--- src/rtl/cues_lopen_sched.sv ---
// Round-robin LOPEN scheduler: opens one self-timed C-element stage at a time, closes it after drain.
// Define CUES_LOPEN_SCHED_TIMEOUT_EN to bound the drain wait and flag TIMEOUT_ERR.
module cues_lopen_sched #(
  parameter int N_STAGE     = 4,
  parameter int DWELL_W     = 8,
  parameter int SYNC_STAGES = 2,
  parameter int TIMEOUT     = 255
) (
  input  logic                       CLK,
  input  logic                       RESET,
  input  logic [N_STAGE-1:0]         REQ,
  input  logic [DWELL_W-1:0]         DWELL,
  input  logic [N_STAGE-1:0]         SENDOUT_A,
  input  logic [N_STAGE-1:0]         ACKOUT_A,
  output logic [N_STAGE-1:0]         LOPEN,
  output logic [$clog2(N_STAGE)-1:0] GNT_ID,
  output logic                       BUSY,
  output logic                       DONE,
  output logic                       TIMEOUT_ERR
);
  localparam int ID_W  = $clog2(N_STAGE);
  localparam int BLK_W = $clog2(SYNC_STAGES + 1);

  typedef enum logic [1:0] {IDLE, OPEN, HOLD, CLOSE} state_t;

  function automatic logic [DWELL_W-1:0] sat_dwell(input logic [DWELL_W-1:0] d);
    return (d == '0) ? DWELL_W'(1) : d;
  endfunction

  // Lowest offset from ptr+1 wins, so the loop runs from the far end down.
  function automatic logic [ID_W-1:0] rr_pick(input logic [N_STAGE-1:0] req,
                                              input logic [ID_W-1:0]    ptr);
    logic [ID_W-1:0] pick;
    logic [ID_W-1:0] idx;
    pick = ptr;
    for (int i = N_STAGE; i >= 1; i--) begin
      idx = ID_W'((int'(ptr) + i) % N_STAGE);
      if (req[idx]) pick = idx;
    end
    return pick;
  endfunction

  logic [N_STAGE-1:0] snd_p [SYNC_STAGES];
  logic [N_STAGE-1:0] ack_p [SYNC_STAGES];

  always_ff @(posedge CLK) begin
    if (RESET) begin
      for (int k = 0; k < SYNC_STAGES; k++) begin
        snd_p[k] <= '0;
        ack_p[k] <= '0;
      end
    end else begin
      snd_p[0] <= SENDOUT_A;
      ack_p[0] <= ACKOUT_A;
      for (int k = 1; k < SYNC_STAGES; k++) begin
        snd_p[k] <= snd_p[k-1];
        ack_p[k] <= ack_p[k-1];
      end
    end
  end

  state_t             state;
  logic [ID_W-1:0]    rr_ptr;
  logic [ID_W-1:0]    pick;
  logic [DWELL_W-1:0] cnt;
  logic [BLK_W-1:0]   blk;
  logic               qseen;
  logic [N_STAGE-1:0] quiet;
  logic               req_sel;
  logic               quiet_sel;
  logic               drain_ok;
  logic               to_hit;
  logic               enter_close;

  // --- synchronized handshake view ---
  assign quiet       = ~(snd_p[SYNC_STAGES-1] ^ ack_p[SYNC_STAGES-1]);
  assign pick        = rr_pick(REQ, rr_ptr);
  assign req_sel     = REQ[GNT_ID];
  assign quiet_sel   = quiet[GNT_ID];
  assign drain_ok    = (blk == '0) && quiet_sel && qseen;
  assign enter_close = !req_sel && (((state == OPEN) && (cnt == DWELL_W'(1))) || (state == HOLD));

`ifdef CUES_LOPEN_SCHED_TIMEOUT_EN
  localparam int TO_W = $clog2(TIMEOUT + 1);
  logic [TO_W-1:0] to_cnt;
  logic            to_err;

  assign to_hit      = (to_cnt == TO_W'(TIMEOUT - 1));
  assign TIMEOUT_ERR = to_err;

  always_ff @(posedge CLK) begin
    if (state != CLOSE) to_cnt <= '0;
    else                to_cnt <= to_cnt + TO_W'(1);
  end

  always_ff @(posedge CLK) begin
    if (RESET)                                         to_err <= 1'b0;
    else if ((state == CLOSE) && to_hit && !drain_ok)  to_err <= 1'b1;
  end
`else
  // Keeps the timeout parameter referenced when the timeout logic is compiled out.
  logic unused_timeout;
  assign unused_timeout = (TIMEOUT == 0);
  assign to_hit         = 1'b0;
  assign TIMEOUT_ERR    = 1'b0;
`endif

  // --- scheduler FSM ---
  always_ff @(posedge CLK) begin
    if (RESET) begin
      state  <= IDLE;
      LOPEN  <= '0;
      GNT_ID <= '0;
      BUSY   <= 1'b0;
      DONE   <= 1'b0;
      rr_ptr <= ID_W'(N_STAGE - 1);
    end else begin
      DONE <= 1'b0;
      case (state)
        IDLE: begin
          if (|REQ) begin
            LOPEN  <= N_STAGE'(1) << pick;
            GNT_ID <= pick;
            cnt    <= sat_dwell(DWELL);
            BUSY   <= 1'b1;
            state  <= OPEN;
          end
        end
        OPEN: begin
          if (cnt != DWELL_W'(1)) cnt <= cnt - DWELL_W'(1);
          else if (req_sel)       state <= HOLD;
        end
        HOLD: begin
        end
        CLOSE: begin
          // The first SYNC_STAGES cycles are blanked so stale synchronizer contents cannot
          // count as drained; then quiet must be seen on two consecutive cycles.
          if (drain_ok || to_hit) begin
            DONE   <= 1'b1;
            BUSY   <= 1'b0;
            rr_ptr <= GNT_ID;
            state  <= IDLE;
          end else if (blk != '0) begin
            blk <= blk - BLK_W'(1);
          end else begin
            qseen <= quiet_sel;
          end
        end
        default: state <= IDLE;
      endcase
      if (enter_close) begin
        LOPEN <= '0;
        blk   <= BLK_W'(SYNC_STAGES);
        qseen <= 1'b0;
        state <= CLOSE;
      end
    end
  end

endmodule

--- config.mk ---
export PLATFORM = ihp-sg13g2
export DESIGN_NAME = cues_lopen_sched
export DESIGN_NICKNAME = d
export VERILOG_FILES = /design/src/rtl/cues_lopen_sched.sv
export SDC_FILE = /design/constraint.sdc
export NUM_CORES = 1
export LEC_CHECK = 0
export BUFFER_PORTS_ARGS = -buffer_cell sg13g2_buf_2
export CAP_MARGIN = 20
export CORE_ASPECT_RATIO = 1.25
export CORE_UTILIZATION = 39
export CTS_CLUSTER_SIZE = 8
export DETAILED_ROUTE_END_ITERATION = 6
export PLACE_DENSITY = 0.58
export SYNTH_ARGS = -nofsm -noshare
export SYNTH_HDL_FRONTEND = slang
export SYNTH_SLANG_ARGS = --single-unit
--- constraint.sdc ---
create_clock -name CLK -period 0.9 [get_ports CLK]
set_input_delay 0.135 -clock CLK [delete_from_list [all_inputs] [get_ports CLK]]
set_output_delay 0.135 -clock CLK [all_outputs]
set_load 0.02 [all_outputs]
==> summary.md, run 1 <==
• finished, violations left — run status
• setup timing — violations in the final reports
• 0 — count of inserted tapcells
• 4.914 — per-cell via count in the routed design
• 16,970 um2 — die footprint
• 0.1494 — Metal2 demand-to-capacity share in global routing
• 9 — number of clock buffers inserted by TritonCTS
• 1.00 ns — Critical Path RT
• 75 — number of DRC markers after the initial detailed-route iteration
• 0.21 ns — largest stage delay on the critical path
• 0.5499 — fin util
• 3.706 mm — WL Metal2
• sg13g2_buf_1 — most common cell after layout, fill and taps aside
• 1.011 ns — minimum clock period
• 2 — CTS Buffer Depth
• 0 — GRT Metal4 Usage
• flop to flop — critical path start-end classification
• 10.14 mm — wire length of the first global-routing pass
• 0.006545 ns — Worst Skew
• 19 — setup violation total in the final timing report
• 17.46 um2 — per-instance average area after synthesis
• 0.6956 mW — switching power summed over all nets
• 202 — number of cells produced by synthesis
• 0 — Hold Vio Cnt, Final
• 2.323 mm — routed length on Metal3
• flop — Critical Path Source Type
• 337 — fin cells
• 1,656 — total number of vias
• 11.43 mV — largest voltage drop on the vdd net
• 18.25 um — routed wirelength normalized by instance count
• -1.220 ns — aggregate negative setup slack
• 141.3 um — height of the die
• 27 — row count
• 0 — count of antenna-violating nets left after detailed routing
• 0.657 — portion of total power attributed to sequential cells
• 3 — Max Fanout on Critical Path
• 1,748 — number of global-route vias before repair
• built — TritonCTS clock tree
• ack_p[0][3] — sink of the worst hold path
• 1.11 ns — worst endpoint data arrival time
• 0.9895 GHz — Max Fclk
• 8622 um2 — standard cell core area
• cnt[6] — r2r endpoint
• -0.1106 ns — final setup margin
• 0 — number of hold buffers added after CTS
• 29 — Buffers on Ports
• -0.1505 ns — pre-CTS setup slack
• 317 — placed insts
• 512 — filler instances
• 0 — antenna violations before repair
• 120.1 um — horizontal die dimension
• flop — critical path capture point type
• 3527 um2 — cell area after technology mapping
• 0.5417 — register area share after synthesis
• true — setup repair after global routing missed its margin
• 0.4665 — routability-driven placement congestion ratio
• primary input to flop — class of the most critical hold timing path
• 2 — number of cells on the worst hold path
• 0 — pins over their fanout limit
• 34 — synth unique cells
• 0.05476 — total track usage
• 0.9364 — Slew headroom
• 0.220 — share of power burned in the clock network
• 120 um — amount of wire on Metal4 after detailed routing
• 0.1596 ns — transition at the pin with the smallest max-transition slack
• 31 — Top Ports
• 0.2404 — fraction of final layout cells with drive strength greater than 1
• Metal2 — most crowded layer after global routing
• 6 — Reg2Reg Depth
• 4 — DRT Pass-1 Iters
• 0.23 ns — clock latency on the worst-skew pair
• 0 — count of pins over their slew limit
• 0.4091 — starting density of the core
• 3.836 mW — post-layout power
• 39 — register bit count reported by yosys
• 261.9 nW — leakage power figure
• 354 — Layout Nets
• 52 x sg13g2_buf_1, 40 x sg13g2_buf_2, 39 x sg13g2_tiehi — most frequent cells in the layout
• 3.140 mW — Internal Pwr Total
• 0.1813 — sw frac
• -0.11 ns — worst-case register-to-register setup slack
• cnt[3] — source of the worst register-to-register timing path
• 6.150 mm — Detailed Route WL
• 0.05 ns — clk slew on worst S/H paths
• 0 — Max-cap violations
• sg13g2_buf_4 — CTS Root Buffer Type
• 4.807 mm — DP HPWL
• 9 — maximum number of pins on one net before global-route repair
• sg13g2_or4_1 — critical path's slowest cell
• 809.1 nW/um2 — Power Density
• 0 — GRT Residual Overflow
• sg13g2_dfrbpq_1 — flip-flop cell with the highest count after synthesis
• 39 — clock net sink count
• 0 — count of inserted antenna diode cells
• buf_2 -> or4_1 -> nor4_2 -> and2_1 -> a21oi_1 -> o21ai_1 — cell-by-cell listing of the critical path
• 3 — H-tree levels
• 34.41% — area growth from synthesis to layout
• 0.123 — part of the power in combinational logic
• 1.123 — share of the clock period used by the worst path after layout
• 0.07794 — Metal3 routing resource usage after global routing
• 0 — DRC errors left
• ACKOUT_A[3] — hold_sp
• 1 — number of synthesis warnings
layout make-up:
class	count	area [um2]	share of cell area
Timing Repair Buffer	92	802.0	0.1692
Clock inverter	1	5.443	0.001148
Multi-Input combinational cell	144	1513	0.3192
Clock buffer	15	174.2	0.03674
Inverter	6	32.66	0.006889
Sequential cell	39	1923	0.4057
Tie cell	40	290.3	0.06123
worst max-delay path: cells and delay by family (launching register included):
kind | cells | cell delay (ns)
and+or+nand+nor | 3 | 0.49
buffers and inverters | 1 | 0.08
AOI/OAI and AO/OA | 2 | 0.12
DFF | 1 | 0.19
synthesized netlist by cell type (2+ instances only):
master	count	area [um2]
sg13g2_nor3_1	7	63.50
sg13g2_xnor2_1	4	58.06
sg13g2_inv_1	6	32.66
sg13g2_nand2_1	14	101.6
sg13g2_buf_8	2	47.17
sg13g2_and2_1	5	45.36
sg13g2_o21ai_1	20	181.4
sg13g2_nand2b_1	6	54.43
sg13g2_nand3b_1	4	50.80
sg13g2_or4_1	2	29.03
sg13g2_nor4_2	2	43.55
sg13g2_nand4_1	2	21.77
sg13g2_nor2b_1	19	172.4
sg13g2_nor2_1	15	108.9
sg13g2_dfrbpq_1	39	1911
sg13g2_a221oi_1	2	29.03
sg13g2_mux4_1	2	76.20
sg13g2_a22oi_1	5	54.24
sg13g2_nand3_1	6	54.43
sg13g2_buf_2	3	27.22
sg13g2_buf_1	6	43.55
sg13g2_a21oi_1	19	172.4
power groups by stage:
stage | Clock (mW) | Combinational [mW] | Sequential (mW)
finish | 0.844 | 0.471 | 2.52
global route | 0.964 | 0.529 | 2.53
CTS | 0.879 | 0.459 | 2.52
detailed placement | 0 | 0.442 | 2.54
global placement | 0 | 0.438 | 2.54
floorplan | 0 | 0.233 | 2.55
routing by layer:
metal	up-vias	share of wire
Metal4	0	0.020
Metal3	17	0.38
Metal1	958	-
Metal2	681	0.60
Metal5	-	0
registers in the layout, summed over array words and instances (netlist names):
name,cells
LOPEN,4
blk,2
cnt,8
ack_p,8
GNT_ID,2
qseen,1
BUSY,1
state,2
snd_p,8
rr_ptr,2
DONE,1
repair_timing:
item,CTS,global route
pin swaps,15,5
cloned,0,0
setup endpoints to repair,19,24
setup buffers,29,2
resized for setup,6,12
through the flow:
step                      hold slack (ns)  area (um2)
after global routing              0.02639        4741
after floorplan                    0.2251        3827
after CTS                         0.04128        4708
final                             0.05532        4741
after global placement             0.2477        4474
after detailed placement           0.2474        4474
worst max path at each step:
stage	slack [ns]	cells past startpoint	to	from
floorplan	-0.03	6	cnt[4]	REQ[2]
global placement	-0.13	7	cnt[4]	REQ[3]
detailed placement	-0.15	7	cnt[7]	REQ[2]
CTS	-0.14	6	cnt[0]	cnt[7]
global route	-0.23	6	cnt[0]	cnt[1]
finish	-0.11	6	cnt[6]	cnt[3]
cells by family (layout without fill, tap and decap cells):
logic type | count (synthesis) | after routing | synth area share
compound gates | 48 | 48 | 0.1316
mux | 3 | 3 | 0.02675
other cells | 2 | 40 | 0.004115
flops | 39 | 39 | 0.5417
xor+xnor | 4 | 4 | 0.01646
simple gates | 89 | 89 | 0.2366
buf+inv | 17 | 114 | 0.04270
(Power assumes the default switching activity.)
==> inputs of run 2 (changes only) <==
--- a/config.mk
+++ b/config.mk
@@ -5,13 +5,14 @@
 export SDC_FILE = /design/constraint.sdc
 export NUM_CORES = 1
 export LEC_CHECK = 0
+export ABC_AREA = 1
 export BUFFER_PORTS_ARGS = -buffer_cell sg13g2_buf_2
 export CAP_MARGIN = 20
 export CORE_ASPECT_RATIO = 1.25
 export CORE_UTILIZATION = 39
 export CTS_CLUSTER_SIZE = 8
 export DETAILED_ROUTE_END_ITERATION = 6
-export PLACE_DENSITY = 0.58
+export PLACE_DENSITY = 0.56
 export SYNTH_ARGS = -nofsm -noshare
 export SYNTH_HDL_FRONTEND = slang
 export SYNTH_SLANG_ARGS = --single-unit
==> constraint.sdc (replaced) <==
create_clock -name CLK -period 1 [get_ports CLK]
set_input_delay 0.15 -clock CLK [delete_from_list [all_inputs] [get_ports CLK]]
set_output_delay 0.15 -clock CLK [all_outputs]
set_load 0.02 [all_outputs]
==> run 2 against run 1 <==
  * The run still ends with setup timing unresolved
  * Maximum frequency is 8.9% lower
  * Global-route usage shrank 0.41 points
  * Combinational power increased to 2.7 times the previous value
  * Register-to-register slack barely moved
  * Die area grew 5.5%
  * Routed wire length rose by 5.8%
  * Final area is 8.5% higher
  * Synthesized area up 7.5%
  * Critical endpoint is now LOPEN[2]
==> summary.md, run 2 <==
• flop — critical path capture point type
• 0 — count of inserted antenna diode cells
• 1.10 ns — Critical Path RT
• xor2_1 -> buf_2 -> nand2_2 -> nand2_2 -> nand2_2 -> nand3_1 -> nand2_2 -> nand2_2 -> inv_2 -> nor3_2 — cell-by-cell listing of the critical path
• 410 — Layout Nets
• 3792 um2 — cell area after technology mapping
• -0.1090 ns — final setup margin
• 39 — clock net sink count
• ack_p[0][1] — sink of the worst hold path
• 0.4079 — starting density of the core
• 568 — filler instances
• 0 — Max-cap violations
• 14 — setup violation total in the final timing report
• built — TritonCTS clock tree
• 0.5038 — area fraction of the dominant cell type after synthesis
• 64 — number of DRC markers after the initial detailed-route iteration
• 892.8 nW/um2 — Power Density
• rr_ptr[0] — source of the worst register-to-register timing path
• 28 — row count
• -0.11 ns — worst-case register-to-register setup slack
• 3 — Max Fanout on Critical Path
• 8.138 mV — largest voltage drop on the vdd net
• sg13g2_nand2_1 — top-count cell post-synth
• ACKOUT_A[1] — hold_sp
• 0.2971 — simple-gate share of the synthesized area
• sg13g2_buf_4 — CTS Root Buffer Type
• setup timing — violations in the final reports
• 0.005603 ns — Worst Skew
• 9 — maximum number of pins on one net before global-route repair
• 9 — number of clock buffers inserted by TritonCTS
• 0.01914 — xor and xnor fraction of the mapped netlist area
• sg13g2_buf_1 — most common cell after layout, fill and taps aside
• 1.109 ns — minimum clock period
• true — setup repair after global routing missed its margin
• 0.23 ns — clock latency on the worst-skew pair
• finished, violations left — run status
• 1,830 — total number of vias
• 278.4 nW — leakage power figure
• primary input to flop — class of the most critical hold timing path
• 0 — GRT Residual Overflow
• 39 — register bit count reported by yosys
• sg13g2_dfrbpq_1 — flip-flop cell with the highest count after synthesis
• -0.1014 ns — pre-CTS setup slack
• 29 — Buffers on Ports
• 0 — multiplexer fraction of the synthesized cell area
• 255 — number of cells produced by synthesis
• 35.69% — area growth from synthesis to layout
• 0.1714 ns — transition at the pin with the smallest max-transition slack
• 0 — antenna violations before repair
• 0.04 ns — clk slew on worst S/H paths
• 0.1000 — fraction of the mapped netlist area in compound gates
• 10 — Reg2Reg Depth
• 40 x sg13g2_nand2_1, 39 x sg13g2_dfrbpq_1, 28 x sg13g2_inv_1, 21 x sg13g2_nor2_1, 21 x sg13g2_o21ai_1 — most frequent cells after synthesis
• sg13g2_nand2_2 — Crit path top cell by count
• 145.2 um — height of the die
• 16.55 um — routed wirelength normalized by instance count
• 0.9316 — Slew headroom
• 17,890 um2 — die footprint
• 14.87 um2 — per-instance average area after synthesis
• 0 — number of hold buffers added after CTS
• 0.4826 — routability-driven placement congestion ratio
• 2 — CP bufs+invs
• 0 — count of pins over their slew limit
• 0.9017 GHz — Max Fclk
• 4.837 mm — DP HPWL
• 31 — Top Ports
• 30 — synth unique cells
• 6.506 mm — Detailed Route WL
• 1.109 — share of the clock period used by the worst path after layout
• 10.25 mm — wire length of the first global-routing pass
• 0 — Hold Vio Cnt, Final
• 52 x sg13g2_buf_1, 39 x sg13g2_tiehi, 36 x sg13g2_buf_2 — most frequent cells in the layout
• 367 — placed insts
• simple AND/OR/NAND/NOR gates — critical path's top delay family
• 9297 um2 — standard cell core area
• 0 — DRC errors left
• simple AND/OR/NAND/NOR gates — main combinational cell family by area after synthesis
• sg13g2_dfrbpq_2 — critical path's slowest cell
• sg13g2_dfrbpq_1 — area leader, netlist
• 1,895 — number of global-route vias before repair
• 0.06965 ns — worst hold-check slack
• 123.2 um — horizontal die dimension
• 0.2901 — fraction of final layout cells with drive strength greater than 1
• 4.656 — per-cell via count in the routed design
• 393 — fin cells
• ack_p (8), cnt (8), snd_p (8) — biggest registers after layout
• flop — Critical Path Source Type
• 4 — DRT Pass-1 Iters
• 0 — pins over their fanout limit
• 0.21 ns — largest stage delay on the critical path
• 3 — H-tree levels
• 2 — CTS Buffer Depth
• 0 — count of inserted tapcells
• LOPEN[2] — r2r endpoint
• 1 — number of synthesis warnings
• sg13g2_dfrbpq_1 50%, sg13g2_nand2_1 7.7%, sg13g2_o21ai_1 5.0%, sg13g2_nor2b_1 4.8%, sg13g2_nand3_1 4.3% — leading cell types by total area after synthesis
• 1.21 ns — worst endpoint data arrival time
• 2 — number of cells on the worst hold path
• 0 — count of antenna-violating nets left after detailed routing
• 0.05071 — total track usage
• flop to flop — critical path start-end classification
• 0.5038 — register area share after synthesis
-- run 2: power by group --
group / internal, mW / total, mW / switching, mW
Clock: 0.400 / 0.774 / 0.374
Sequential: 2.47 / 2.57 / 0.0997
Combinational: 0.577 / 1.25 / 0.669
-- run 2: kinds of logic (layout without fill, tap and decap cells) --
| kind of cell | count (synthesis) | count (layout) |
|---|---|---|
| simple gates | 129 | 129 |
| xor+xnor | 5 | 5 |
| compound gates | 40 | 40 |
| flops | 39 | 39 |
| buf+inv | 40 | 140 |
| other cells | 2 | 40 |
-- run 2: final cells by class --
type | instances | area, um2 | area share
repair buffers | 90 | 849.1 | 0.1650
tie cells | 40 | 290.3 | 0.05642
clock buffers | 15 | 174.2 | 0.03385
multi-input cells | 174 | 1684 | 0.3272
inverters | 34 | 223.2 | 0.04337
flip-flops and latches | 39 | 1920 | 0.3731
clock inverters | 1 | 5.443 | 0.001058
-- run 2: worst max path at each step --
stage               startpoint       end  slack [ns]  cells past startpoint
floorplan            GNT_ID[0]  LOPEN[2]        0.01                      8
global placement     GNT_ID[0]  LOPEN[2]       -0.08                      9
detailed placement   GNT_ID[0]  LOPEN[2]       -0.10                      9
CTS                     cnt[5]  LOPEN[2]       -0.06                      9
global route         rr_ptr[0]  LOPEN[2]       -0.20                     10
finish               rr_ptr[0]  LOPEN[2]       -0.11                     10
-- run 2: through the flow --
step | area (um2) | util | TNS, ns | power (mW)
6_report | 5146 | 0.5535 | -0.6516 | 4.594
5_1_grt | 5146 | 0.5535 | -2.392 | 4.862
4_1_cts | 4957 | 0.5332 | -0.4840 | 4.494
3_5_place_dp | 4688 | 0.5043 | -0.9331 | 3.658
3_3_place_gp | 4688 | 0.5043 | -0.6318 | 3.646
2_1_floorplan | 4070 | - | 0 | 3.230
-- run 2: routing by layer --
metal / wire (um) / vias to the layer above / part of all wire / GRT usage
Metal1: - / 1070 / - / -
Metal2: 3746 / 742 / 0.58 / 0.1269
Metal3: 2678 / 18 / 0.41 / 0.08153
Metal4: 81 / 0 / 0.012 / 0
Metal5: 0 / - / 0 / 0
-- run 2: timing repair --
action / in CTS / in global routing
gates resized for setup: 14 / 33
endpoints found under the setup margin: 22 / 23
pin swaps: 7 / 17
endpoints found under the hold margin: 0 / 0
setup buffers: 3 / 7
gates cloned: 0 / 0
